`src/rtl/mb_mode_scheduler.sv`:
```
// Macroblock mode-pick scheduler.
// Walks a frame of mb_w x mb_h macroblocks in raster order. For each one it
// launches the luma and chroma mode picks together, waits for both to
// finish, presents the result for writeback, then advances the coordinates.
//
// Handshake: the writeback transfer happens on a rising edge where mb_valid
// and mb_ready are both high. Once raised, mb_valid stays high until that
// transfer, and x/y stay stable from launch until the transfer is complete.
//
// Every output is either a register or a direct decode of the one-hot state
// register, so no input has a combinational path to an output.
module mb_mode_scheduler #(
  parameter int COORD_W = 10
) (
  input  logic               clk,
  input  logic               rst_n,
  input  logic               frame_start,
  input  logic [COORD_W-1:0] mb_w,
  input  logic [COORD_W-1:0] mb_h,
  output logic               luma_start,
  input  logic               luma_done,
  output logic               uv_start,
  input  logic               uv_done,
  output logic [COORD_W-1:0] x,
  output logic [COORD_W-1:0] y,
  output logic               mb_valid,
  input  logic               mb_ready,
  output logic               busy,
  output logic               frame_done,
  output logic [5:0]         state_dbg
);

  typedef enum logic [5:0] {
    IDLE   = 6'b000001,
    LAUNCH = 6'b000010,
    RUN    = 6'b000100,
    EMIT   = 6'b001000,
    ADV    = 6'b010000,
    FDONE  = 6'b100000
  } state_t;

  state_t             state;
  state_t             state_nx;
  logic [COORD_W-1:0] w_lat;
  logic [COORD_W-1:0] h_lat;
  logic [COORD_W-1:0] w_last;
  logic [COORD_W-1:0] h_last;
  logic               l_ok;
  logic               u_ok;
  logic               x_at_end;
  logic               last_mb;

  // Last valid column/row index; only used while the latched dims are nonzero.
  assign w_last   = w_lat - COORD_W'(1);
  assign h_last   = h_lat - COORD_W'(1);
  assign x_at_end = (x == w_last);
  assign last_mb  = x_at_end && (y == h_last);

  // State register; reset abandons any frame in progress.
  always_ff @(posedge clk or negedge rst_n) begin
    if (!rst_n) begin
      state <= IDLE;
    end else begin
      state <= state_nx;
    end
  end

  // Next-state logic.
  always_comb begin
    state_nx = state;
    unique case (state)
      IDLE: begin
        if (frame_start) begin
          // An empty frame skips straight to completion.
          if ((mb_w == '0) || (mb_h == '0)) state_nx = FDONE;
          else                              state_nx = LAUNCH;
        end
      end
      LAUNCH: state_nx = RUN;
      RUN: begin
        // A done pulse arriving this cycle counts as if its flag were set.
        if ((l_ok || luma_done) && (u_ok || uv_done)) state_nx = EMIT;
      end
      EMIT: begin
        if (mb_ready) state_nx = ADV;
      end
      ADV:     state_nx = last_mb ? FDONE : LAUNCH;
      FDONE:   state_nx = IDLE;
      default: state_nx = IDLE;
    endcase
  end

  // Frame dims, coordinates and sticky pick-done flags.
  always_ff @(posedge clk or negedge rst_n) begin
    if (!rst_n) begin
      w_lat <= '0;
      h_lat <= '0;
      x     <= '0;
      y     <= '0;
      l_ok  <= 1'b0;
      u_ok  <= 1'b0;
    end else begin
      unique case (state)
        IDLE: begin
          if (frame_start) begin
            w_lat <= mb_w;
            h_lat <= mb_h;
            x     <= '0;
            y     <= '0;
          end
        end
        LAUNCH: begin
          l_ok <= 1'b0;
          u_ok <= 1'b0;
        end
        RUN: begin
          if (luma_done) l_ok <= 1'b1;
          if (uv_done)   u_ok <= 1'b1;
        end
        ADV: begin
          // The last macroblock holds its coordinates so neither ever
          // reaches the latched width or height.
          if (!last_mb) begin
            if (x_at_end) begin
              x <= '0;
              y <= y + COORD_W'(1);
            end else begin
              x <= x + COORD_W'(1);
            end
          end
        end
        default: begin
        end
      endcase
    end
  end

  // Output decode straight from the state register.
  assign luma_start = (state == LAUNCH);
  assign uv_start   = (state == LAUNCH);
  assign mb_valid   = (state == EMIT);
  assign busy       = (state != IDLE);
  assign frame_done = (state == FDONE);
  assign state_dbg  = state;

endmodule

```
`config.mk`:
```
export PLATFORM = asap7
export DESIGN_NAME = mb_mode_scheduler
export DESIGN_NICKNAME = d
export VERILOG_FILES = /design/src/rtl/mb_mode_scheduler.sv
export SDC_FILE = /design/constraint.sdc
export NUM_CORES = 1
export LEC_CHECK = 0
export BUFFER_PORTS_ARGS = -buffer_cell BUFx2_ASAP7_75t_R
export CAP_MARGIN = 20
export CELL_PAD_IN_SITES_DETAIL_PLACEMENT = 1
export CELL_PAD_IN_SITES_GLOBAL_PLACEMENT = 2
export CORE_MARGIN = 1
export CORE_UTILIZATION = 30
export CORNER = WC
export DETAILED_ROUTE_END_ITERATION = 16
export GPL_TIMING_DRIVEN = 0
export HOLD_SLACK_MARGIN = 3.0
export PLACE_DENSITY_LB_ADDON = 0.1
export SLEW_MARGIN = 20
export SYNTH_ARGS = -nofsm -noshare
export SYNTH_HDL_FRONTEND = slang
export SYNTH_SLANG_ARGS = --single-unit
export TNS_END_PERCENT = 20
```
`constraint.sdc`:
```
# times in ps, capacitances in fF
create_clock -name clk -period 840 [get_ports clk]
set_input_delay 0 -clock clk [delete_from_list [all_inputs] [get_ports clk]]
set_output_delay 0 -clock clk [all_outputs]
set_load 1 [all_outputs]
```
# Yosys cells after proc, flatten, opt, wreduce, memory -nomap -nowiden
# Cells that the tools add are included.
# word_totals
reg_bits	48
latchBits	0
mem_bits_rw	0
rom_bits	0
inputBits	26
out_inout_bits	31
wordCells	59
mem_count	0
# classes
n_addsub	4
multipliers	0
div	0
order_cmp	0
eq_ne	16
shift	0
n_mux	17
n_bitwise	0
n_reduce_logical	15
# ops
op	count
$mux 10	5
$pmux 10 s2	2
$mux 6	5
$pmux 6 s5	1
$add 10x1->10 const B	2
$eq 10x10->1	2
$logic_not 10->1	2
$sub 10x1->10 const B	2
$ne 2x2->1 const B	6
$eq 6x1->1 const B	1
$eq 6x2->1 const B	1
$eq 6x3->1 const B	1
$eq 6x4->1 const B	1
$eq 6x5->1 const B	1
$eq 6x6->1 const B	1
$ne 6x1->1 const B	1
$reduce_and 2->1	3
$reduce_and 3->1	2
$pmux 1 s2	2
$reduce_and 4->1	1
$reduce_bool 2->1	2
$logic_or 1x1->1	3
$logic_and 1x1->1	2
$mux 1	2
$ne 2x1->1 const B	1

# Longest topological paths before layout
# Gate-level depths: netlist (run 1).
# depth
ltp_word	5
mapped_depth	10
ltp_nobuf	7

# Worst setup path before layout (run 1)
# OpenSTA, ideal clock, no wires.
# synth_timing
path_kind	register to register
startpoint	register w_lat[0]
endpoint	register x[3]
setup_ps	33.0
arrival_ps	523.0
slack_ps	284.0
path_stages_with_launch	9
synth_period_minus_slack_ps	556.0
path_cell_list	DFFASRHQNx1 -> AND5x2 -> AOI21x1 -> OR4x1 -> AOI221x1 -> AND4x1 -> AO21x2 -> AO32x1 -> BUFx3
# synth_between
elab_chain_cells	5
word_cells_on_any_way	8
cone_classes	add/sub (1); eq/ne (2); mux (3); reduce/logical (2)
# synth_rtl
element	line_no	rtl
start, declared	44	logic [COORD_W-1:0] w_lat;
start signal, assigned	106	w_lat <= mb_w;
$sub 10x1->10 (*)	54	assign w_last = w_lat - COORD_W'(1);
$eq 10x10->1 (*)	56	assign x_at_end = (x == w_last);
$mux 10 or $logic_and 1x1->1 (tied branches)	124, 57	
$mux 10 or $ne 2x2->1 (tied branches)	-	
$pmux 10 s2 or $reduce_and 3->1 (tied branches)	-	
end signal, assigned	128	x <= x + COORD_W'(1);
end, declared	24	output logic [COORD_W-1:0] x,
# Mark *: on every way between the ends. The rest lies on a longest branch, timed or not. The select of a mux whose other input is x is not followed.
# A chain may end at the register's enable or synchronous reset.

# Worst setup path after layout (run 1)
# layout_timing
startpoint	register w_lat[0]
endpoint	register x[8]
# The elaborated chain is that of the path after synthesis.

==> results of run 1 <==
[routing by layer]
layer  global-route usage [%]  share of wire (%)  vias up
M1                          -                  -     1652
M2                       16.6                 43     2491
M3                       15.2                 49      136
M4                       2.09                5.1       30
M5                       1.77                2.5        0
M6                          0                  0        0
M7                          0                  0        -
[timing repair]
item / CTS / global route
hold buffers: 77 / 0
endpoints found under the setup margin: 0 / 0
hold endpoints to repair: 75 / 0
[tightest hold or removal path, delay by kind of cell]
kind                   cells  cell delay (ps)
buffers and inverters      5              146
[worst max path at each step]
stage | end | cells past startpoint | startpoint
after detailed placement | x[9]$_DFFE_PN0P_ | 8 | w_lat[0]$_DFFE_PN0P_
after global routing | x[9]$_DFFE_PN0P_ | 8 | w_lat[0]$_DFFE_PN0P_
after CTS | x[9]$_DFFE_PN0P_ | 8 | w_lat[0]$_DFFE_PN0P_
after global placement | x[9]$_DFFE_PN0P_ | 8 | w_lat[0]$_DFFE_PN0P_
final | x[8]$_DFFE_PN0P_ | 8 | w_lat[0]$_DFFE_PN0P_
after floorplan | x[3]$_DFFE_PN0P_ | 8 | w_lat[0]$_DFFE_PN0P_
[cell families after synthesis]
group | synth area share, %
other cells | 0.0859
buf+inv | 7.82
simple gates | 26.7
flops | 35.7
xor+xnor | 7.56
compound gates | 22.1
[report_power, final]
part           leakage (nW)  internal, mW  switching, mW  total (mW)
clock                  13.9        0.0130         0.0186      0.0316
sequential             98.6        0.0618         0.0181      0.0800
combinational           609        0.0866         0.0736       0.161
[cell type report]
type | instances | area, sq um | area share, %
multi-input cells | 257 | 28.7 | 43.0
flip-flops and latches | 48 | 18.2 | 27.3
repair buffers | 135 | 10.2 | 15.3
well taps | 94 | 2.74 | 4.11
plain buffers | 26 | 2.13 | 3.19
tie cells | 48 | 2.10 | 3.14
inverters | 42 | 1.85 | 2.77
clock buffers | 7 | 0.758 | 1.14
clock inverters | 1 | 0.0875 | 0.131
[cell usage in the layout (no fill, tap or decap), drive strengths merged]
cell	n
AO32	5
XOR2	12
NOR3	2
XNOR2	12
AOI221	3
INV	43
OR2	8
AO31	1
AO22	2
AND5	8
AOI21	6
OA211	2
AOI211	4
AO221	1
AOI22	3
OA21	4
NAND2	6
OR4	16
NAND3	2
TIEHI	48
DFFASRHQN	48
OA31	10
OAI21	7
OR5	4
AND3	19
AND4	14
AND2	6
OR3	18
NOR2	37
BUF	168
AO21	45
[stage by stage]
step	hold WS [ps]	utilization, %	total power, mW
global route	6.87	40.6	0.285
CTS	4.30	40.6	0.274
global placement	35.5	36.4	0.221
detailed placement	9.60	36.7	0.223
finish	6.74	40.6	0.272
floorplan	-42.8	-	0.198
[registers in the layout, indices dropped and copies added (netlist names)]
name and cells:
x 10, u_ok 1, y 10, l_ok 1
state_dbg 6, w_lat 10, h_lat 10
==> summary.md, run 1 <==
| Metric | Value |
|---|---|
| Status | finished clean |
| Global-route wire length before repair | about 2100 microns |
| Synth top area cells | DFFASRHQNx1, AO21x1, NOR2x1, OA31x2, XNOR2x2 |
| Via Count | approximately 4300 |
| Vias in the first global route | approximately 4200 |
| Seq/Total Area, Yosys | a little over a third |
| Final Hold Viols | 0 |
| Setup TNS | 0 ps |
| Synth Warn # | 1 |
| Main synth FF type | DFFASRHQNx1 |
| Port Buffers | 56 |
| Delay-heaviest family, CP | simple AND/OR/NAND/NOR gates |
| Post-place instance area | about 60 sq um |
| Fin cells | around 660 |
| Final nets | 589 |
| Core area | ~160 sq um |
| Final HPWL DP | about 990 microns |
| DP Cell Count | around 570 |
| I/O pins | 57 |
| Slew headroom | 50.8% |
| WP data arrival | slightly below 700 ps |
| Share of cells above drive strength 1 | between 40% and 50% |
| Leakage | between 700 and 800 nW |
| Worst path slowest cell | DFFASRHQNx1 |
| Hold crit path type | in2async |
| Row count | 47 |
| Avg Vias per Cell | between 6 and 7 |
| CTS Buffer Depth | 2 |
| Setup ws final | between 200 and 250 ps |
| Synth area leader | DFFASRHQNx1 |
| Routed wl M3 | roughly 660 microns |
| Buf+Inv Stages, Crit Path | 1 |
| Postcts setup bufs | 0 |
| CTS Buf Count | 5 |
| Wire per inst | 2.03 microns |
| Die ar. | 226 sq um |
| Critical path required time | ~900 ps |
| Worst VDD drop | around 0.0013 V |
| Fraction of registers with async set/reset | 100% |
| Largest net degree at the start of global routing | 20 |
| Cell area after synthesis | 50.9 sq um |
| Die H | about 15 microns |
| Design Area, Final | between 60 and 70 sq um |
| Synth Register Bits | between 40 and 50 |
| Area Growth Syn to Fin | 31.1% |
| Worst path cell trace | AND5x2 -> AOI21x1 -> OR4x1 -> AOI221x1 -> AND4x1 -> AO21x2 -> AO32x1 -> BUFx3 |
| Final WL | 1340 microns |
| Post-CTS sizing | 0 |
| DR iter-0 viols | slightly above 80 |
| Most frequent cell after synthesis | DFFASRHQNx1 |
| Final-report max-slew violation count | 0 |
| RR Endpoint | x[8]$_DFFE_PN0P_ |
| Syn_area_per_cell | 0.136 sq um |
| Worst-path fanout max | 8 |
| Remaining DRCs | 0 |
| Starting Density | 31.0% |
| DR pass1 iterations | 3 |
| M4 WL | between 60 and 70 microns |
| H-Tree Depth | 2 |
| Antenna Nets Post-Route | 0 |
| RSZ-0062 raised after global routing | false |
| Wl on M2 | between 500 and 600 microns |
| Synth cell types | 38 |
| Final setup vio count | 0 |
| Worst Reg-to-Reg Cells | 8 |
| Fill cells | between 1000 and 1500 |
| Power Dens Cells | 4080 nW/um^2 |
| Period minus WS final | between 600 and 700 ps |
| Reg2reg start | w_lat[0]$_DFFE_PN0P_ |
| Synth Instances | between 300 and 400 |
| CP max stage delay | 128 ps |
| Critical Path End Type | flop |
| Ant. Diodes | 0 |
| Clock tree sinks | between 40 and 50 |
| GRT Residual Overflow | 0 |
| Final GP Congestion | around 0.53 |
| Dpl ws | 214 ps |
| Setup crit start kind | flop |
| Synth cell count leaders | DFFASRHQNx1, AO21x1, INVx1, NOR2x1, AND3x1 |
| Root buffer cell | BUFx4 |
| Worst-path clk slew | ~42 ps |
| Width of the die | approximately 15 microns |
| Slew @ Worst Pin | between 150 and 200 ps |
| Worst clock skew | between 6 and 7 ps |
| Fmax | roughly 1600 MHz |
| R2r setup slk | 209 ps |
| CTS tree | built |
| GRT Overall Usage | ~7.3% |
| Synth top area share | between 30% and 40% |
| Worst skew pair latency | 88 ps |
| Period Utilization, post-route | 75.2% |
| Max cap viols | 0 |
| Crit Path Category | reg2reg |
Note: power is estimated with default switching activity, not from simulation.
==> run 2: changes to the inputs <==
Clock period 840 ps to 610 ps, I/O delays scaled along.
==> summary.md, run 2 (synthesis gave the netlist of run 1 again) <==
| Metric | Value |
|---|---|
| Final GP Congestion | 0.534 |
| Final setup vio count | 0 |
| Reg2reg start | h_lat[0]$_DFFE_PN0P_ |
| Worst path cell trace | AND4x2 -> AND4x1 -> XNOR2x2 -> AND5x1 -> AND4x1 -> AO21x2 -> AO32x1 -> BUFx3 |
| Setup ws final | 15.8 ps |
| Row count | between 40 and 50 |
| H-Tree Depth | 2 |
| Clock tree sinks | 48 |
| Worst Reg-to-Reg Cells | 8 |
| Die ar. | ~230 sq um |
| Wire per inst | ~2.0 microns |
| Root buffer cell | BUFx4 |
| DR pass1 iterations | 3 |
| Antenna Nets Post-Route | 0 |
| Most frequent cells in the layout | BUFx2, DFFASRHQNx1, TIEHIx1 |
| Final Hold Viols | 0 |
| Worst path slowest cell | DFFASRHQNx1 |
| Width of the die | 15.0 microns |
| Die H | between 15 and 20 microns |
| I/O pins | 57 |
| Area Growth Syn to Fin | 32.3% |
| Vias in the first global route | approximately 4300 |
| Final nets | 597 |
| Starting Density | 31.0% |
| Largest net degree at the start of global routing | 20 |
| CTS tree | built |
| Fmax | ~1700 MHz |
| Critical path required time | 670 ps |
| Leakage | 736 nW |
| Max cap viols | 0 |
| Global-route wire length before repair | around 2100 microns |
| Design Area, Final | between 60 and 70 sq um |
| Remaining DRCs | 0 |
| Most frequent cell on the critical path | AND4x1 |
| Worst skew pair latency | between 80 and 90 ps |
| Power, Total | between 0.3 and 0.4 mW |
| Ant. Diodes | 0 |
| Final WL | 1340 microns |
| CP max stage delay | between 100 and 150 ps |
| Via Count | ~4300 |
| Dpl ws | -15.8 ps |
| Fill cells | about 1100 |
| Avg Vias per Cell | 6.48 |
| Crit Path Category | reg2reg |
| Slew @ Worst Pin | approximately 120 ps |
| RR Endpoint | x[3]$_DFFE_PN0P_ |
| Core Util, Final | between 40% and 50% |
| Area occupied by registers | between 15 and 20 sq um |
| WP data arrival | 655 ps |
| CTS Buf Count | 5 |
| DR iter-0 viols | between 70 and 80 |
| Slew headroom | between 60 and 70% |
| Worst VDD drop | between 0.0015 and 0.002 V |
| RSZ-0062 raised after global routing | true |
| Area taken by multi-input logic gates | 28.7 sq um |
| Critical Path End Type | flop |
| Worst-path clk slew | approximately 42 ps |
| Final HPWL DP | slightly below 1000 microns |
| Period Utilization, post-route | 97.4% |
| R2r setup slk | roughly 16 ps |
| Setup crit start kind | flop |
| Worst-path fanout max | 7 |
| Period minus WS final | around 590 ps |
| Worst clock skew | around 7.4 ps |
| Core area | ~160 sq um |
| Status | finished clean |
| Share of cells above drive strength 1 | a little over two fifths |
| GRT Overall Usage | roughly 7.4% |
| Power Dens Cells | 5620 nW/um^2 |
| Final-report max-slew violation count | 0 |
| Post-place instance area | ~60 sq um |
| GRT Residual Overflow | 0 |
| Port Buffers | 56 |
| CTS Buffer Depth | 2 |
| Commonest non-fill, non-tap cell in the layout | BUFx2 |
| Hold crit path type | in2async |
run 2: worst max-delay path: cells and delay by family, from the launching register on:
kind | cells | cell delay [ps]
AND/OR/NAND/NOR | 4 | 272
flip-flops | 1 | 122
AO/OA/AOI/OAI | 2 | 104
XOR/XNOR | 1 | 43
buffers and inverters | 1 | 25
run 2: power by group:
group | internal (mW) | leakage [nW] | total, mW | switching (mW)
sequential | 0.0850 | 98.6 | 0.109 | 0.0240
clock | 0.0179 | 13.9 | 0.0438 | 0.0259
combinational | 0.122 | 623 | 0.226 | 0.103
total | 0.225 | 736 | 0.379 | 0.153
run 2: timing repair:
action | 4_1_cts | 5_1_grt
setup endpoints to repair | 3 | 3
setup buffers | 3 | 5
hold buffers | 77 | 0
endpoints found under the hold margin | 75 | 0
gates resized for setup | 0 | 1
run 2: how the worst max path moves through the flow:
stage	start	endpoint	slack, ps	cells past startpoint
finish	h_lat[0]$_DFFE_PN0P_	x[3]$_DFFE_PN0P_	16	8
global route	w_lat[0]$_DFFE_PN0P_	x[9]$_DFFE_PN0P_	-0.3	9
CTS	h_lat[1]$_DFFE_PN0P_	x[3]$_DFFE_PN0P_	10	8
detailed placement	w_lat[0]$_DFFE_PN0P_	x[9]$_DFFE_PN0P_	-16	8
global placement	w_lat[0]$_DFFE_PN0P_	x[9]$_DFFE_PN0P_	-10	8
floorplan	w_lat[0]$_DFFE_PN0P_	x[3]$_DFFE_PN0P_	54	8
run 2: per-layer routing:
layer	wire length, microns	up-vias	global-route usage [%]
M6	0	0	0
M2	572	2472	16.6
M7	0	-	0
M4	70	30	2.09
M3	664	147	15.3
M5	33	0	1.77
M1	-	1668	-
run 2: layout make-up:
| cell class | count | share of cell area [%] |
|---|---|---|
| multi-input combinational | 257 | 42.6 |
| sequential | 48 | 27.0 |
| timing repair buffer | 143 | 16.0 |
| tap | 94 | 4.07 |
| buffer | 26 | 3.16 |
| tie | 48 | 3.12 |
| inverter | 42 | 2.77 |
| clock buffer | 7 | 1.13 |
| clock inverter | 1 | 0.130 |
run 2: metrics by stage:
step / hold WS, ps / instances / TNS [ps]
CTS: 4.30 / 661 / 0
global route: 6.80 / 666 / -0.301
detailed placement: 9.60 / 573 / -45.2
finish: 6.99 / 666 / 0
floorplan: -42.8 / 421 / 0
global placement: 35.5 / 571 / -28.5
==> run 3: changes to the inputs <==
Settings changed: MAX_ROUTING_LAYER set to M5.
==> summary.md, run 3 (synthesis gave the netlist of run 1 again) <==
| Metric | Value |
|---|---|
| Die H | 15.0 microns |
| Area occupied by registers | 18.2 sq um |
| Critical path required time | roughly 670 ps |
| Period Utilization, post-route | a little over nine tenths |
| Remaining DRCs | 0 |
| Max cap viols | 0 |
| Share of cells above drive strength 1 | between 40% and 50% |
| Vias in the first global route | about 4300 |
| Global-route wire length before repair | 2130 microns |
| Worst-path fanout max | 7 |
| Dpl ws | -15.8 ps |
| Setup ws final | between 10 and 15 ps |
| DR iter-0 viols | 76 |
| Worst VDD drop | 0.00185 V |
| Core area | approximately 160 sq um |
| Most frequent cells in the layout | BUFx2, DFFASRHQNx1, TIEHIx1 |
| Final GP Congestion | roughly 0.57 |
| Worst path cell trace | AND4x2 -> AND4x1 -> XNOR2x2 -> AND5x1 -> AND4x1 -> AO21x2 -> AO32x1 -> BUFx3 |
| WHS | about 7.4 ps |
| Final HPWL DP | a little under 1000 microns |
| Row count | between 40 and 50 |
| Area Growth Syn to Fin | 32.3% |
| WP data arrival | roughly 660 ps |
| Critical Path End Type | flop |
| Avg Vias per Cell | ~6.5 |
| Worst path slowest cell | DFFASRHQNx1 |
| CTS Buffer Depth | 2 |
| Via Count | approximately 4300 |
| CTS tree | built |
| Fmax | about 1700 MHz |
| I/O pins | 57 |
| RSZ-0062 raised after global routing | true |
| Final-report max-slew violation count | 0 |
| GRT Overall Usage | 9.59% |
| H-Tree Depth | 2 |
| Status | finished clean |
| Hold crit path type | in2async |
| Slew @ Worst Pin | 120 ps |
| DR pass1 iterations | 3 |
| Crit Path Category | reg2reg |
| Largest net degree at the start of global routing | 20 |
| Starting Density | 31.0% |
| Core Util, Final | 41.0% |
| Antenna Nets Post-Route | 0 |
| Worst skew pair latency | 88 ps |
| Most frequent cell on the critical path | AND4x1 |
| Commonest non-fill, non-tap cell in the layout | BUFx2 |
| CTS Buf Count | 5 |
| Die ar. | roughly 230 sq um |
| Setup crit start kind | flop |
| Worst clock skew | ~7.7 ps |
| Period minus WS final | 595 ps |
| Clock tree sinks | 48 |
| Final setup vio count | 0 |
| Root buffer cell | BUFx4 |
| Fill cells | between 1000 and 1500 |
| Port Buffers | between 50 and 60 |
| Area taken by multi-input logic gates | between 20 and 30 sq um |
| Power Dens Cells | between 5000 and 6000 nW/um^2 |
| Post-place instance area | between 60 and 70 sq um |
| Width of the die | approximately 15 microns |
| Slew headroom | between 60% and 70% |
| Final nets | just under 600 |
| CP max stage delay | roughly 120 ps |
| Leakage | about 740 nW |
| Final WL | 1340 microns |
| Final Hold Viols | 0 |
| Ant. Diodes | 0 |
| Design Area, Final | between 60 and 70 sq um |
| Wire per inst | roughly 2 microns |
| Worst-path clk slew | around 43 ps |
| GRT Residual Overflow | 0 |
-- run 3: area by class of cell --
cell class / instances / share of cell area (%)
inverter: 42 / 2.77
clock inverter: 1 / 0.130
tap: 94 / 4.07
clock buffer: 7 / 1.13
tie: 48 / 3.12
sequential: 48 / 27.0
buffer: 26 / 3.16
multi-input combinational: 257 / 42.6
timing repair buffer: 143 / 16.0
-- run 3: worst paths after layout --
check,startpoint,to,slack [ps],depth (start not counted)
min,rst_n,y[3]$_DFFE_PN0P_,7,5
min reg2reg,x[2]$_DFFE_PN0P_,x[2]$_DFFE_PN0P_,133,2
max,h_lat[0]$_DFFE_PN0P_,x[3]$_DFFE_PN0P_,15,8
max reg2reg,h_lat[0]$_DFFE_PN0P_,x[3]$_DFFE_PN0P_,15,8
max in group asynchronous,rst_n,state_dbg[0]$_DFFE_PN1P_,475,6
min in group clk,luma_done,state_dbg[2]$_DFFE_PN0P_,8,5
-- run 3: repair_timing --
action	CTS	global route
endpoints found under the setup margin	3	3
hold buffers	77	0
setup buffers	3	5
pin swaps	0	0
hold endpoints to repair	75	0
resized for setup	0	1
-- run 3: metal layers --
layer | global-route usage (%) | wire (microns)
M2 | 16.9 | 581
M3 | 15.3 | 664
M4 | 1.79 | 59
M5 | 1.77 | 33
M6 | - | 0
M7 | - | 0
-- run 3: where the power goes --
group / total (mW) / switching [mW] / internal [mW]
clock: 0.0433 / 0.0254 / 0.0179
sequential: 0.109 / 0.0240 / 0.0850
combinational: 0.226 / 0.103 / 0.122
-- run 3: worst max-delay path, delay by kind of cell (launching register included) --
kind / cells / cell delay, ps
compound gates: 2 / 103
xor+xnor: 1 / 43
buf+inv: 1 / 25
flops: 1 / 122
simple gates: 4 / 273
-- run 3: metrics by stage --
stage / TNS, ps / total power [mW] / cells
after global routing: -0.301 / 0.397 / 666
after detailed placement: -45.4 / 0.306 / 573
after CTS: 0 / 0.379 / 661
final: 0 / 0.378 / 666
after global placement: -28.7 / 0.304 / 571
after floorplan: 0 / 0.272 / 421
